==> src/rtl/disp_page_sched.sv <==
// disp_page_sched: selects which four BCD digits (HH:MM, MM:SS or MM.DD) go to
// the display scan controller. Pages auto-rotate every DWELL seconds; a manual
// press advances immediately and suspends rotation for HOLD seconds.
module disp_page_sched #(
   parameter int unsigned DWELL = 5,   // auto-rotate seconds per page (1..15)
   parameter int unsigned HOLD  = 10   // seconds of manual hold after a press (1..15)
) (
   input  logic       clk,
   input  logic       rst,
   input  logic       tick_1hz,
   input  logic       btn_next,
   input  logic       auto_en,
   input  logic [3:0] hr_tens,
   input  logic [3:0] hr_ones,
   input  logic [3:0] min_tens,
   input  logic [3:0] min_ones,
   input  logic [3:0] sec_tens,
   input  logic [3:0] sec_ones,
   input  logic [3:0] mon_tens,
   input  logic [3:0] mon_ones,
   input  logic [3:0] day_tens,
   input  logic [3:0] day_ones,
   output logic [3:0] digit3,
   output logic [3:0] digit2,
   output logic [3:0] digit1,
   output logic [3:0] digit0,
   output logic       dot,
   output logic [1:0] page,
   output logic       held
);

   typedef enum logic [1:0] {
      PG_HM   = 2'd0,
      PG_MS   = 2'd1,
      PG_DATE = 2'd2
   } page_t;

   typedef enum logic {
      M_AUTO = 1'b0,
      M_HOLD = 1'b1
   } mode_t;

   localparam logic [3:0] DWELL_LAST = 4'(DWELL - 1);
   localparam logic [3:0] HOLD_LAST  = 4'(HOLD - 1);

   page_t      page_q;
   page_t      page_nxt;
   mode_t      mode;
   logic [3:0] dwell_cnt;
   logic [3:0] hold_cnt;
   logic       armed;
   logic       tick_ok;
   logic       btn_ok;
   logic       auto_step;

   // Rotation order HM -> MS -> DATE -> HM; anything else falls back to HM.
   function automatic page_t next_page(input page_t p);
      case (p)
         PG_HM:   next_page = PG_MS;
         PG_MS:   next_page = PG_DATE;
         default: next_page = PG_HM;
      endcase
   endfunction

   // armed stays low for the first edge after reset release, so a tick or
   // press coincident with the release is dropped.
   always_ff @(posedge clk or posedge rst) begin
      if (rst) armed <= 1'b0;
      else     armed <= 1'b1;
   end

   assign tick_ok   = tick_1hz & armed;
   assign btn_ok    = btn_next & armed;
   // A press in the same cycle takes priority, so auto_step only matters when
   // btn_ok is low; page_nxt still advances exactly one step either way.
   assign auto_step = (mode == M_AUTO) && auto_en && tick_ok && (dwell_cnt >= DWELL_LAST);

   // Next page: one step on a press or a dwell expiry, illegal code recovers to HM.
   always_comb begin
      // NOTE: default assignment first so no path through the block leaves
      // page_nxt unassigned, which would infer a latch.
      page_nxt = page_q;
      case (page_q)
         PG_HM, PG_MS, PG_DATE: begin
            if (btn_ok || auto_step) page_nxt = next_page(page_q);
         end
         default: page_nxt = PG_HM;
      endcase
   end

   // Page and mode state machine with its dwell and hold second counters.
   always_ff @(posedge clk or posedge rst) begin
      if (rst) begin
         page_q    <= PG_HM;
         mode      <= M_AUTO;
         dwell_cnt <= 4'd0;
         hold_cnt  <= 4'd0;
      end else begin
         // NOTE: non-blocking assignments so every register samples the
         // pre-edge values of the others, independent of statement order.
         page_q <= page_nxt;
         if (btn_ok) begin
            mode      <= M_HOLD;
            hold_cnt  <= 4'd0;
            dwell_cnt <= 4'd0;
         end else if (mode == M_HOLD) begin
            // Hold timeout runs regardless of auto_en.
            if (tick_ok) begin
               if (hold_cnt >= HOLD_LAST) begin
                  mode      <= M_AUTO;
                  hold_cnt  <= 4'd0;
                  dwell_cnt <= 4'd0;
               end else begin
                  hold_cnt <= hold_cnt + 4'd1;
               end
            end
         end else begin
            if (auto_step)               dwell_cnt <= 4'd0;
            else if (tick_ok && auto_en) dwell_cnt <= dwell_cnt + 4'd1;
         end
      end
   end

   // Decimal point: colon blink on HM, steady on MS/DATE, cleared on entering HM.
   always_ff @(posedge clk or posedge rst) begin
      if (rst) begin
         dot <= 1'b0;
      end else if (page_nxt != PG_HM) begin
         dot <= 1'b1;
      end else if (page_q != PG_HM) begin
         dot <= 1'b0;
      end else if (tick_ok) begin
         dot <= ~dot;
      end
   end

   // Digit mux, registered from the current page and the live BCD inputs.
   always_ff @(posedge clk or posedge rst) begin
      if (rst) begin
         digit3 <= 4'd0;
         digit2 <= 4'd0;
         digit1 <= 4'd0;
         digit0 <= 4'd0;
      end else begin
         case (page_q)
            PG_HM: begin
               digit3 <= hr_tens;
               digit2 <= hr_ones;
               digit1 <= min_tens;
               digit0 <= min_ones;
            end
            PG_MS: begin
               digit3 <= min_tens;
               digit2 <= min_ones;
               digit1 <= sec_tens;
               digit0 <= sec_ones;
            end
            PG_DATE: begin
               digit3 <= mon_tens;
               digit2 <= mon_ones;
               digit1 <= day_tens;
               digit0 <= day_ones;
            end
            default: begin
               digit3 <= 4'd0;
               digit2 <= 4'd0;
               digit1 <= 4'd0;
               digit0 <= 4'd0;
            end
         endcase
      end
   end

   // page and held are straight flop outputs.
   assign page = page_q;
   assign held = (mode == M_HOLD);

endmodule

==> config.mk <==
export PLATFORM = asap7
export DESIGN_NAME = disp_page_sched
export DESIGN_NICKNAME = d
export VERILOG_FILES = /design/src/rtl/disp_page_sched.sv
export SDC_FILE = /design/constraint.sdc
export NUM_CORES = 1
export LEC_CHECK = 0
export BUFFER_PORTS_ARGS = -buffer_cell BUFx2_ASAP7_75t_R
export CORE_ASPECT_RATIO = 0.6
export CORE_MARGIN = 1
export CORE_UTILIZATION = 50
export CORNER = BC
export CTS_BUF_LIST = BUFx4_ASAP7_75t_R BUFx8_ASAP7_75t_R
export DETAILED_ROUTE_END_ITERATION = 16
export PLACE_DENSITY = 0.89
export REMOVE_ABC_BUFFERS = 1
export SLEW_MARGIN = 25
export SYNTH_ARGS = -nofsm -noshare
export SYNTH_HDL_FRONTEND = slang
export SYNTH_SLANG_ARGS = --single-unit
==> constraint.sdc <==
# times in ps, capacitances in fF
create_clock -name clk -period 190 [get_ports clk]
set_input_delay 28.5 -clock clk [delete_from_list [all_inputs] [get_ports clk]]
set_output_delay 28.5 -clock clk [all_outputs]
set_load 1 [all_outputs]
=== Word level (Yosys, flattened, before mapping) ===
Index checks and enable logic that the tools add are counted.

* Add/sub/neg operators: 2
* Magnitude comparators: 2
* Equal/unequal tests: 4
* Muxes and demuxes: 24
* Reduce and logical (&&, ||, !) cells: 15
* Bitwise gates (word level): 4

{| class="wikitable"
|+ Operators with widths
! operator !! number
|-
| one-hot mux 4 bit (3 select lines) || 4
|-
| two-way mux 4 bit || 10
|-
| adder 4 x 1 -> 4 bit, second input constant || 2
|-
| nonzero test 2 bit || 4
|-
| two-way mux 1 bit || 7
|-
| inequality test 3 x 1 -> 1 bit, second input constant || 2
|-
| greater-or-equal comparator 4 x 3 -> 1 bit, second input constant || 1
|-
| greater-or-equal comparator 4 bit, second input constant || 1
|-
| logical AND 1 bit || 4
|-
| two-way mux 2 bit || 2
|-
| one-hot mux 2 bit (2 select lines) || 1
|-
| nonzero test 4 bit || 1
|-
| AND reduction 3 bit || 1
|-
| nonzero test 3 bit || 1
|-
| OR reduction 3 bit || 1
|-
| AND 1 bit || 2
|-
| equality test 2 x 1 -> 1 bit, second input constant || 1
|-
| equality test 2 bit, second input constant || 1
|-
| zero test 2 bit || 1
|-
| NOT 1 bit || 2
|-
| AND reduction 2 bit || 1
|-
| logical OR 1 bit || 1
|}

* Word-level logic and storage cells: 61
* Bits of input ports: 45
* Output and inout bits: 20
* Flip-flop bits (word level): 29

=== Depth between registers and ports, before layout ===
Gate-level depths: netlist of the first run.

* Word-level depth: 9
* Depth in mapped cells: 5
* Gate-level depth less buffers: 4

=== Least setup slack after synthesis of the first run ===
OpenSTA, ideal clock, no wires.

* Kind: register -> register
* Start: reg armed
* End: reg dwell_cnt[0]
* Setup slack: 22.4 ps
* Setup time: 14.8 ps
* Path buffers: 1
* Required time: 175.2 ps
* Arrival time: 152.9 ps
* Cell stages (with the launch flop): 6
* Clock period less this slack: 167.6 ps
* Cell sequence: DFFASRHQNx1 > INVx1 > NAND2x1 > BUFx3 > AND4x2 > AO21x1

* Cells in the longest elaborated chain, start to end: 6
* Elaborated cells between the ends (all ways): 12
* Those cells by class: eq/ne: 2; mux: 3; bitwise: 2; reduce/logical: 5

{| class="wikitable"
|+ RTL lines
! item !! line !! RTL
|-
| from (decl) || 51 || <nowiki>logic armed;</nowiki>
|-
| from (signal assigned) || 68 || <nowiki>if (rst) armed <= 1'b0;</nowiki>
|-
| from (signal assigned) || 69 || <nowiki>else armed <= 1'b1;</nowiki>
|-
| AND 1 bit || 72 || <nowiki>assign tick_ok = tick_1hz & armed;</nowiki>
|-
| logical AND 1 bit (2 in series) || 76 || <nowiki>assign auto_step = (mode == M_AUTO) && auto_en && tick_ok && (dwell_cnt >= DWELL_LAST);</nowiki>
|-
| two-way mux 4 bit || 118 || <nowiki>if (auto_step) dwell_cnt <= 4'd0;</nowiki>
|-
| two-way mux 4 bit || 106 || <nowiki>end else if (mode == M_HOLD) begin</nowiki>
|-
| two-way mux 4 bit || 102 || <nowiki>if (btn_ok) begin</nowiki>
|-
| to (signal assigned) || 119 || <nowiki>else if (tick_ok && auto_en) dwell_cnt <= dwell_cnt + 4'd1;</nowiki>
|-
| to (decl) || 49 || <nowiki>logic [3:0] dwell_cnt;</nowiki>
|}

Several ways; a longest one is shown, not always the timed one.
A chain may end at the register's enable or synchronous reset.

=== Final worst setup path of the first run ===
* Start: reg page_q[0], in the netlist page[0]
* End: out page[0]

{| class="wikitable"
|+ RTL lines
! item !! line !! RTL
|-
| from (decl) || 46 || <nowiki>page_t page_q;</nowiki>
|-
| from (signal assigned) || 101 || <nowiki>page_q <= page_nxt;</nowiki>
|-
| to (decl) || 28 || <nowiki>output logic [1:0] page,</nowiki>
|}

No word-level cell between the ends.

==> results of run 1 <==
## placed cells by master (no fill, tap or decap), drive strengths merged, types with 4 or more instances in the layout
cell,n
AND2,27
AND3,17
AND4,6
AO21,37
BUF,80
DFFASRHQN,29
INV,30
OA21,7
OR3,4
TIEHI,30
## critical path: stages, from the launching register on
cell	delay [ps]
DFFASRHQNx1_ASAP7_75t_R	43
INVx1_ASAP7_75t_R	17
BUFx3_ASAP7_75t_R	27
BUFx2_ASAP7_75t_R	19
## final cells by class
type	instances	share of cell area (%)
Clock buffer	7	2.42
Inverter	30	4.08
Multi-Input combinational cell	120	35.5
Sequential cell	29	33.8
Tap cell	38	3.41
Tie cell	30	4.04
Timing Repair Buffer	73	16.8
## worst max-delay path by stage
| stage | slack [ps] | cells after the start | end | from |
|---|---|---|---|---|
| final | 14 | 3 | page[0] | page[0] |
| after global routing | 9 | 3 | page[0] | page[0] |
| after CTS | 14 | 3 | page[0] | page[0] |
| after detailed placement | 24 | 4 | dwell_cnt[1] | dwell_cnt[2] |
| after global placement | 28 | 4 | dwell_cnt[1] | dwell_cnt[2] |
| after floorplan | -19 | 3 | dot | page[1] |
## cells in the mapped netlist (3+ instances only)
master / instances
AO21x1_ASAP7_75t_R: 37
DFFASRHQNx1_ASAP7_75t_R: 29
INVx1_ASAP7_75t_R: 29
AND2x2_ASAP7_75t_R: 27
AND3x1_ASAP7_75t_R: 16
BUFx2_ASAP7_75t_R: 8
OA21x2_ASAP7_75t_R: 7
AND4x1_ASAP7_75t_R: 5
AND5x1_ASAP7_75t_R: 3
AOI21x1_ASAP7_75t_R: 3
NAND2x1_ASAP7_75t_R: 3
OR3x1_ASAP7_75t_R: 3
## logic make-up after synthesis
kind of cell	Yosys count	synth area share [%]
DFF	29	44.1
other	1	0.176
and+or+nand+nor	68	25.7
AOI/OAI and AO/OA	52	20.6
buffers and inverters	42	9.42
## state kept, by name, summed over array words and instances (netlist names)
signal,flops
digit0,4
digit1,4
digit2,4
digit3,4
dwell_cnt,4
hold_cnt,4
page,2
armed,1
dot,1
held,1
## power groups by stage
| stage | registers [uW] | clock network [uW] | logic, uW |
|---|---|---|---|
| after floorplan | 383 | 0 | 309 |
| after global placement | 346 | 0 | 501 |
| after detailed placement | 348 | 0 | 507 |
| after CTS | 343 | 174 | 508 |
| after global routing | 345 | 182 | 532 |
| final | 342 | 173 | 506 |
## layer usage
layer | part of all wire, % | routed length [um] | GRT usage, % | vias to the layer above
M3 | 45 | 235 | 15.2 | 161
M4 | 15 | 80 | 4.62 | 40
M5 | 5.1 | 27 | 3.08 | 0
M1 | - | - | - | 809
M2 | 35 | 183 | 16.9 | 1085
M6 | 0 | 0 | 0 | 0
M7 | 0 | 0 | 0 | -
## stage by stage
stage / worst slack, ps / utilization (%) / hold WS [ps] / setup TNS [ps] / cell area (um^2)
floorplan: -19.4 / - / 39.7 / -176 / 25.2
global placement: 27.7 / 68.2 / 41.4 / 0 / 31.7
detailed placement: 23.7 / 68.2 / 41.9 / 0 / 31.7
CTS: 14.1 / 69.9 / 9.47 / 0 / 32.5
global route: 8.53 / 69.9 / 8.91 / 0 / 32.5
finish: 13.7 / 69.9 / 9.27 / 0 / 32.5
==> results summary, run 1 <==
The run finished with clean final reports. The maximum buffer depth of the clock tree is 2. The total chip power came out at 1020 uW. The origin of the critical flop-to-flop path is held.

The max-capacitance violation count is 0. 65 I/O pins were placed. The number of fill cells in the layout is 275.

TritonCTS built the clock tree. The mapped netlist covers 24.9 um^2. The region available for standard cell placement spans 46.5 um^2.

In this run the most critical hold path is launched from sec_tens[1]. After clock tree synthesis, the flow added hold-fix buffers numbering 0. The switching power total came out at 338 uW. The floorplan step set the die height to 7.47 um. The worst max-slew margin expressed relative to the limit came out at 78.4%. Counting tap cells, the placed design contains a total of 320 instances. The total number of vias came out at 2095. For this configuration, the core starts out at a cell density of 53.5%. The final routed wirelength across all metal layers came out at 527 um. For flop-to-flop paths, the worst setup slack is 19 ps. The antenna violation net count after detailed routing came out at 0. The worst setup path is of the flip-flop to primary output kind. Row generation in the floorplan step produced 19 rows. The leakage power of the design came out at 0.0168 uW. The number of sinks driven by the clock tree is 29.

Static timing analysis puts the maximum clock frequency at 5.67 GHz. The share of total power consumed by net switching is 33.1%. The first-pass iteration count of the detailed router came out at 4. The worst-case hold path end point is digit1[1]. The pin count of the biggest net entering global routing came out at 30. The top cell type's share of synthesized area came out at 44.1%. The internal power consumption is 683 uW. At the later pin of the worst-skew pair, clock insertion delay measures 39 ps. The area taken by flip-flops and latches is 11.0 um^2. The total congestion overflow after global routing came out at 0.

The per-cell via count in the routed design is 6.41. Summing all multi-input logic gate instances after layout gives 11.5 um^2. The number of synthesized register bits is 29.

The time the worst path needs with I/O delays and setup came out at 176 ps. The transition time at the pin with the least slew margin came out at 69.0 ps. The path class of the tightest hold or removal check is primary input to flip-flop. The global router's overall resource usage came out at 8.07%.

The count of placed standard cells in the final layout, fillers left out came out at 327. Between clock sinks in the finished design, the worst skew comes to 2.13 ps. The via count of the first global-routing pass came out at 2050.

In the routed design, unresolved DRC markers number 0. The combinational fraction of design power came out at 49.5%. The level count of the clock H-tree came out at 2. Post-CTS repair changed the size of 0 cells. The CTS buffer count is 5. Among all flip-flop cells after synthesis, the most frequent one is DFFASRHQNx1_ASAP7_75t_R. For this run, the number of Yosys warnings is 1.

Clock-pin slew was measured on the worst setup and hold paths at 14 ps. After synthesis, the share of flip-flops with an asynchronous set or reset is 100%. The final-report max-slew violation count is 0. The count of antenna diodes in the layout is 0. The die area is 83.0 um^2. The startpoint class of the critical path is a flip-flop. The count of final hold-check violations came out at 0. The floorplan die width came out at 11.1 um. For this block, the initial DRC count from the detailed router was 57. The portion of total power attributed to sequential cells came out at 33.5%. Setup violations remaining at the end of the flow were counted as 0. The data required time at the worst endpoint came out at 162 ps. Buffers added to address setup during post-CTS repair amount to 0. After legalization and detailed placement, the total HPWL measured 415 um. The power density relative to cell area came out at 31400 nW/um^2. The average instance in the mapped netlist occupies 0.130 um^2. Setup repair after global routing left no endpoint under its margin. At the end of the flow, the number of nets in the layout was 334. In the final layout, the share of cells above drive strength 1 is 42.9%. The first global-routing pass estimated 881 um of wire.

The share of the clock period used by the worst path after layout is 92.8%. The synthesis-to-finish area growth is 30.5%. The root buffer selected by CTS is BUFx4_ASAP7_75t_R. The worst endpoint data arrival time is 148 ps. The hold-critical path depth is 3. The worst setup path is captured at a primary output.

The number of instances in the synthesized netlist came out at 192. The count of buffers inserted at the top-level ports came out at 64. The fraction of the yosys area taken by sequential cells is 44.1%. The largest driver fanout on the critical path is 17. The routability-driven placement congestion ratio came out at 0.542. The distinct cell type count of the synthesized netlist came out at 30. The clock share of power came out at 17.0%. The mean routed wirelength per cell is 1.61 um. Counting cells, the worst reg-to-reg path comes to 4.

The endpoint of the worst register-to-register path is hold_cnt[3]. Ranked by total cell area, the synthesized netlist is headed by DFFASRHQNx1_ASAP7_75t_R 44%, AO21x1_ASAP7_75t_R 13%, AND2x2_ASAP7_75t_R 9.5%. Across the VDD grid, the largest voltage drop is 8.93 mV. The leading area contributor after synthesis is DFFASRHQNx1_ASAP7_75t_R.
Power figures use the tool's default switching activity.
==> run 2: changes to the inputs <==
==> constraint.sdc (replaced) <==
# times in ps, capacitances in fF
create_clock -name clk -period 217 [get_ports clk]
set_input_delay 32.55 -clock clk [delete_from_list [all_inputs] [get_ports clk]]
set_output_delay 32.55 -clock clk [all_outputs]
set_load 2 [all_outputs]
==> run 2 against run 1 <==
Sequential share of layout area is 0.46 points higher. Setup slack improved by 2.7 ps. Critical path depth is 1 lower. Critical path type unchanged. Critical endpoint unchanged.
==> results summary, run 2 (synthesized netlist as in run 1, its figures left out) <==
The worst setup path is of the flip-flop to primary output kind. The core region is 46.5 um^2. The first-pass iteration count of the detailed router came out at 4. The flow ran to the end, and the final reports show no timing, DRC or antenna violations. The mean routed wirelength per cell is 1.64 um. The worst max-slew margin expressed relative to the limit is 66.2%. The setup skew after layout came out at 1.69 ps.

In this run the remaining antenna-violating nets after routing total 0. CTS built an H-tree with a depth of 2. The library cells used most frequently in the layout, excluding fill and tap cells, are 64 x BUFx2_ASAP7_75t_R, 37 x AO21x1_ASAP7_75t_R, 30 x TIEHIx1_ASAP7_75t_R.

The count of cells in the finished layout, fillers not included, comes to 322. The CTS buffer count is 5. The die covers 83.0 um^2. The launch point of the critical path is page[0]. The congestion estimate from routability-driven global placement came to 0.565.

Of the cells placed in the final design, the portion with a size suffix greater than 1 is 41.9%. The area occupied by multi-input gates came out at 11.5 um^2. The worst endpoint data arrival time is 168 ps. The count of final hold-check violations is 0. The final sum of negative setup slack is 0 ps. The final routed wirelength across all metal layers came out at 528 um.

The depth of the worst register-to-register path came out at 4. Max-cap violations in this run came to 0. The largest driver fanout on the critical path came out at 20. The net count of the finished layout is 329. The per-cell via count in the routed design is 6.50. The I/O pin total is 65. The post-CTS setup-driven buffer insertion count came out at 0. Relative to the synthesized area, the layout overhead comes to 28.7%. The time the worst path needs with I/O delays and setup is 201 ps.

The maximum vdd ir drop is 8.43 mV. The share of the clock period used by the worst path after layout came out at 92.4%. The critical path goes through INVx1 -> BUFx2.

The final-report max-slew violation count came out at 0. The worst path buffer plus inverter count is 2. Setup repair after global routing left no endpoint under its margin. The via count of the first global-routing pass came out at 1901. The number of fill cells in the layout is 282. The HPWL after detailed placement came out at 407 um.

The final setup violation count is 0. Dividing total power by cell area gives a power density of 28400 nW/um^2. The leakage power of the design came out at 0.0164 uW. STA classifies the critical path endpoint as a primary output. The CTS tree is done. The data required time at the worst endpoint is 184 ps. STA classifies the critical path startpoint as a flip-flop. For this run, the slowest stage of the critical path takes 49 ps. The floorplan die width is 11.1 um.

The DRC violation count after routing came out at 0. For the worst-skew pair, the clock arrives at the later sink with an insertion delay of 40 ps. The path length in cells of the critical path came out at 2. The number of core rows is 19. The number of buffers inserted by hold repair at cts came out at 0. The leading cell type in the layout, fill and taps excluded is BUFx2_ASAP7_75t_R. On the critical path, the stage with the largest delay is an instance of INVx1_ASAP7_75t_R.

The maximum buffer depth of the clock tree came out at 2. The number of resized instances in the post-cts repair step came out at 0. The effective utilization at floorplan is 53.5%. Summing over every cut layer, the via total after detailed routing is 2094. The global router's overall resource usage came out at 8.00%. The transition time at the pin with the least slew margin came out at 108 ps.

The die is 7.47 um tall. Based on the critical path, the design can be clocked at up to 4.99 GHz. The most critical setup path has its endpoint at page[0]. The pin count of the biggest net entering global routing came out at 28.

The initial DRC count is 18. The first global-routing pass estimated 849 um of wire. Final hold analysis gives a worst-case slack of 13.2 ps. The count of antenna diodes in the layout came out at 0. The area taken by flip-flops and latches is 11.0 um^2. The tree is rooted in a BUFx4_ASAP7_75t_R. The count of buffers inserted at the top-level ports is 64. The endpoint of the worst register-to-register path is dwell_cnt[1]. The total congestion overflow after global routing is 0. After detailed placement, the design holds a cell count of 315. The setup slack of the most critical reg-to-reg path is 26 ps. The worst register-to-register path begins at armed. The path type of the worst min-delay path is primary input to flip-flop. The clock drives 29 sinks.

The kind of cell adding the most delay to the critical path is buffers and inverters. The clock slew seen by the registers of the worst setup and hold paths is 14 ps.
-- run 2: changes by cell type in the layout (fill, tap and decap cells not counted) --
cell	delta
BUFx3_ASAP7_75t_R	-5
-- run 2: how the worst min path moves through the flow --
| stage | start | end | cells after the start |
|---|---|---|---|
| global route | sec_tens[1] | digit1[1] | 3 |
| floorplan | dwell_cnt[3] | dwell_cnt[3] | 1 |
| CTS | sec_ones[1] | digit0[1] | 3 |
| global placement | dwell_cnt[3] | dwell_cnt[3] | 1 |
| finish | sec_tens[1] | digit1[1] | 3 |
| detailed placement | dwell_cnt[3] | dwell_cnt[3] | 1 |
-- run 2: worst reg2reg max path, delay by kind of cell, from the launching register on --
family / cells / stage delay, ps
DFF: 1 / 55
and+or+nand+nor: 3 / 99
buffers and inverters: 1 / 24
-- run 2: report_power, final --
part / internal, uW / switching, uW
registers: 276 / 24.6
logic: 229 / 227
clock network: 86.4 / 66.6
-- run 2: layout make-up --
cell class / count / area share, %
repair buffers: 68 / 15.6
clock buffers: 7 / 2.45
flip-flops and latches: 29 / 34.3
well taps: 38 / 3.45
inverters: 30 / 4.14
multi-input cells: 120 / 36.0
tie cells: 30 / 4.09
-- run 2: metal layers --
layer | vias up | global-route usage (%) | wire [um] | part of all wire (%)
M4 | 39 | 5.06 | 85 | 16
M2 | 1089 | 17.6 | 187 | 35
M6 | 0 | 0 | 0 | 0
M5 | 0 | 3.43 | 28 | 5.3
M3 | 167 | 13.8 | 227 | 43
M1 | 799 | - | - | -
M7 | - | 0 | 0 | 0
-- run 2: per-stage QoR --
| stage | cell area [um^2] | utilization (%) | setup WS, ps | power, uW |
|---|---|---|---|---|
| after CTS | 32.1 | 68.9 | 20.1 | 913 |
| after floorplan | 25.2 | - | 4.24 | 631 |
| after global placement | 31.3 | 67.2 | 33.5 | 759 |
| after detailed placement | 31.3 | 67.2 | 30.5 | 764 |
| after global routing | 32.1 | 68.9 | 13.9 | 942 |
| final | 32.1 | 68.9 | 16.4 | 910 |
==> run 3: changes to the inputs <==
Settings changed: GPL_TIMING_DRIVEN from default to 0, PLACE_DENSITY 0.89 to 0.79.
Clock period 217 ps to 200 ps, I/O delays scaled along.
==> run 3 against run 2 <==
Clock skew rose by 0.56 ps. Register-to-register slack got worse by 8 ps. Non-clock buffer count did not move. Combinational power rose by 11%. Sequential cell count did not move. Clock-buffer cell count did not move. Power rose by 13%. Sequential share of layout area fell by 0.34 points. Critical endpoint is now hold_cnt[2]. Cell area rose by 1.0%.
==> results summary, run 3 (synthesized netlist as in run 1, its figures left out) <==
The flow ran to the end, and the final reports show no timing, DRC or antenna violations. Leaving out fill and tap cells, the most frequent cell in the layout is BUFx2_ASAP7_75t_R. The CTS tree is done. The final-report max-slew violation count was 0. The share of the clock period used by the worst path after layout came out at 91.0%. The share of total power consumed by net switching came out at 35.3%. The category of the worst setup path capture point is a flip-flop.

The path class of the tightest hold or removal check is primary input to flip-flop. The net count of the finished layout came out at 329. The number of fill cells in the layout is 262.

The clock slew seen by the registers of the worst setup and hold paths came out at 15 ps. The count of final hold-check violations came out at 0. For this run, the number of standard cells in the final layout without fillers is 323. The total chip power came out at 1030 uW. The floorplan die width is 11.1 um. The setup slack at placement came out at -41.2 ps. The pin count of the biggest net entering global routing came out at 30. Clock tree synthesis inserted a total of 5 buffers. The clock passes through at most 2 buffers. The I/O pin total is 65. The DRC violation count after routing is 0. The synthesis-to-finish area growth is 30.0%. The type of the setup path with the least slack is flip-flop to flip-flop. The repair_antennas step left the layout with diodes totalling 0. The max-capacitance violation count is 0. The die extent in y came out at 7.47 um.

The fraction of final layout cells with drive strength greater than 1 is 43.2%. The final instance area is 32.4 um^2. The placeable core region is 46.5 um^2. The transition time at the pin with the least slew margin came out at 176 ps. The final setup violation count is 0. The level count of the clock H-tree is 2.

The data required time at the worst endpoint came out at 226 ps. The source-to-sink clock delay at the later pin of the worst-skew pair is 40 ps. The final routed wirelength across all metal layers came out at 540 um. The clock share of power came out at 17.9%.

The die area is 83.0 um^2. The utilization after layout is 69.6%. Routability-driven placement finished with a final weighted congestion of 0.522. The first-pass iteration count of the detailed router is 3.

Once the floorplan was initialized, standard cells occupied 53.5% of the core. The HPWL after detailed placement came out at 389 um. The portion of total power attributed to sequential cells came out at 32.6%.

The time the worst path needs with I/O delays and setup came out at 182 ps. The mean routed wirelength per cell came out at 1.67 um. The area after detailed placement came out at 30.9 um^2.

The area taken by flip-flops and latches came out at 11.0 um^2. The largest driver fanout on the critical path is 7. The worst max-slew margin expressed relative to the limit is 44.9%. The global router's overall resource usage is 8.30%. The number of sinks driven by the clock tree came out at 29. The combinational fraction of design power is 49.5%. The leakage power of the design came out at 0.0168 uW. IR analysis of the VDD net gives a maximum drop of 8.76 mV.

The final critical-path setup slack is 18.1 ps. Setup repair after global routing left no endpoint under its margin. The total congestion overflow after global routing is 0. The library cells used most frequently in the layout, excluding fill and tap cells, are 64 x BUFx2_ASAP7_75t_R, 37 x AO21x1_ASAP7_75t_R, 30 x TIEHIx1_ASAP7_75t_R. The switching power total is 362 uW. The peak clock frequency supported by timing is 5.50 GHz. The setup skew after layout came out at 2.25 ps. The via count of the first global-routing pass came to 2005. In this run, the number of DRC markers left after iteration 0 of detailed routing was 36. The count of buffers inserted at the top-level ports is 64. The internal power consumption is 663 uW. The cell count after placement came out at 311. The setup slack of the most critical reg-to-reg path is 18 ps.

The cell sitting at the root of the clock tree is a BUFx4_ASAP7_75t_R. The antenna violation net count after detailed routing came out at 0. STA puts the critical path data arrival time at 208 ps. Dividing the detail-routed via count by the number of cells gives 6.32. For this design the ratio of total power to cell area is 31600 nW/um^2.

STA classifies the critical path startpoint as a flip-flop. The area occupied by multi-input gates came out at 11.6 um^2. Across all layers, the routed design uses 2042 vias. After floorplanning, the core was divided into 19 placement rows. The global-route wire length before repair came out at 878 um.
[run 3: cell count changes in the layout (fill, tap and decap cells not counted), sizes merged]
cell,before,now
INV,30,31
[run 3: final cells by class]
| type | instances | share of cell area, % |
|---|---|---|
| inverters | 30 | 4.23 |
| clock buffers | 7 | 2.66 |
| clock inverters | 1 | 0.180 |
| repair buffers | 68 | 15.8 |
| multi-input cells | 120 | 35.8 |
| well taps | 38 | 3.42 |
| flip-flops and latches | 29 | 33.9 |
| tie cells | 30 | 4.05 |
[run 3: final timing paths]
check,to,depth (start not counted),startpoint
worst max-delay path,hold_cnt[2],4,armed
worst min-delay path,digit1[1],3,sec_tens[1]
worst max register to register,hold_cnt[2],4,armed
worst min register to register,dwell_cnt[3],1,dwell_cnt[3]
max in group asynchronous,digit1[0],2,rst
min in group asynchronous,digit0[1],2,rst
[run 3: repair_timing]
action / in CTS / in global routing
setup buffers: 4 / 0
gates cloned: 0 / 0
setup endpoints to repair: 21 / 1
pin swaps: 0 / 0
resized for setup: 3 / 1
hold buffers: 0 / 0
[run 3: worst max-delay path, cell delays in order, from the launching register on]
cell and delay, ps:
DFFASRHQNx1_ASAP7_75t_R 56, INVx1_ASAP7_75t_R 30, AND3x1_ASAP7_75t_R 40, AND3x1_ASAP7_75t_R 23, OA211x2_ASAP7_75t_R 18
[run 3: routing by layer]
metal	vias up	global-route usage (%)	wire length, um	share of wire, %
M7	-	0	0	0
M6	0	0	0	0
M5	0	3.74	32	5.9
M4	35	4.57	80	15
M3	149	14.1	222	41
M2	1058	18.9	206	38
M1	800	-	-	-
[run 3: metrics by stage]
| step | hold slack, ps | setup TNS, ps |
|---|---|---|
| detailed placement | 42.4 | -587 |
| CTS | 9.93 | 0 |
| global placement | 42.6 | -588 |
| finish | 10.0 | 0 |
| floorplan | 40.3 | -50.3 |
| global route | 9.06 | 0 |
[run 3: power groups by stage]
stage / registers (uW) / logic, uW / clock network, uW
floorplan: 364 / 320 / 0
global placement: 375 / 444 / 0
detailed placement: 376 / 449 / 0
CTS: 334 / 511 / 184
global route: 337 / 534 / 192
finish: 334 / 508 / 183
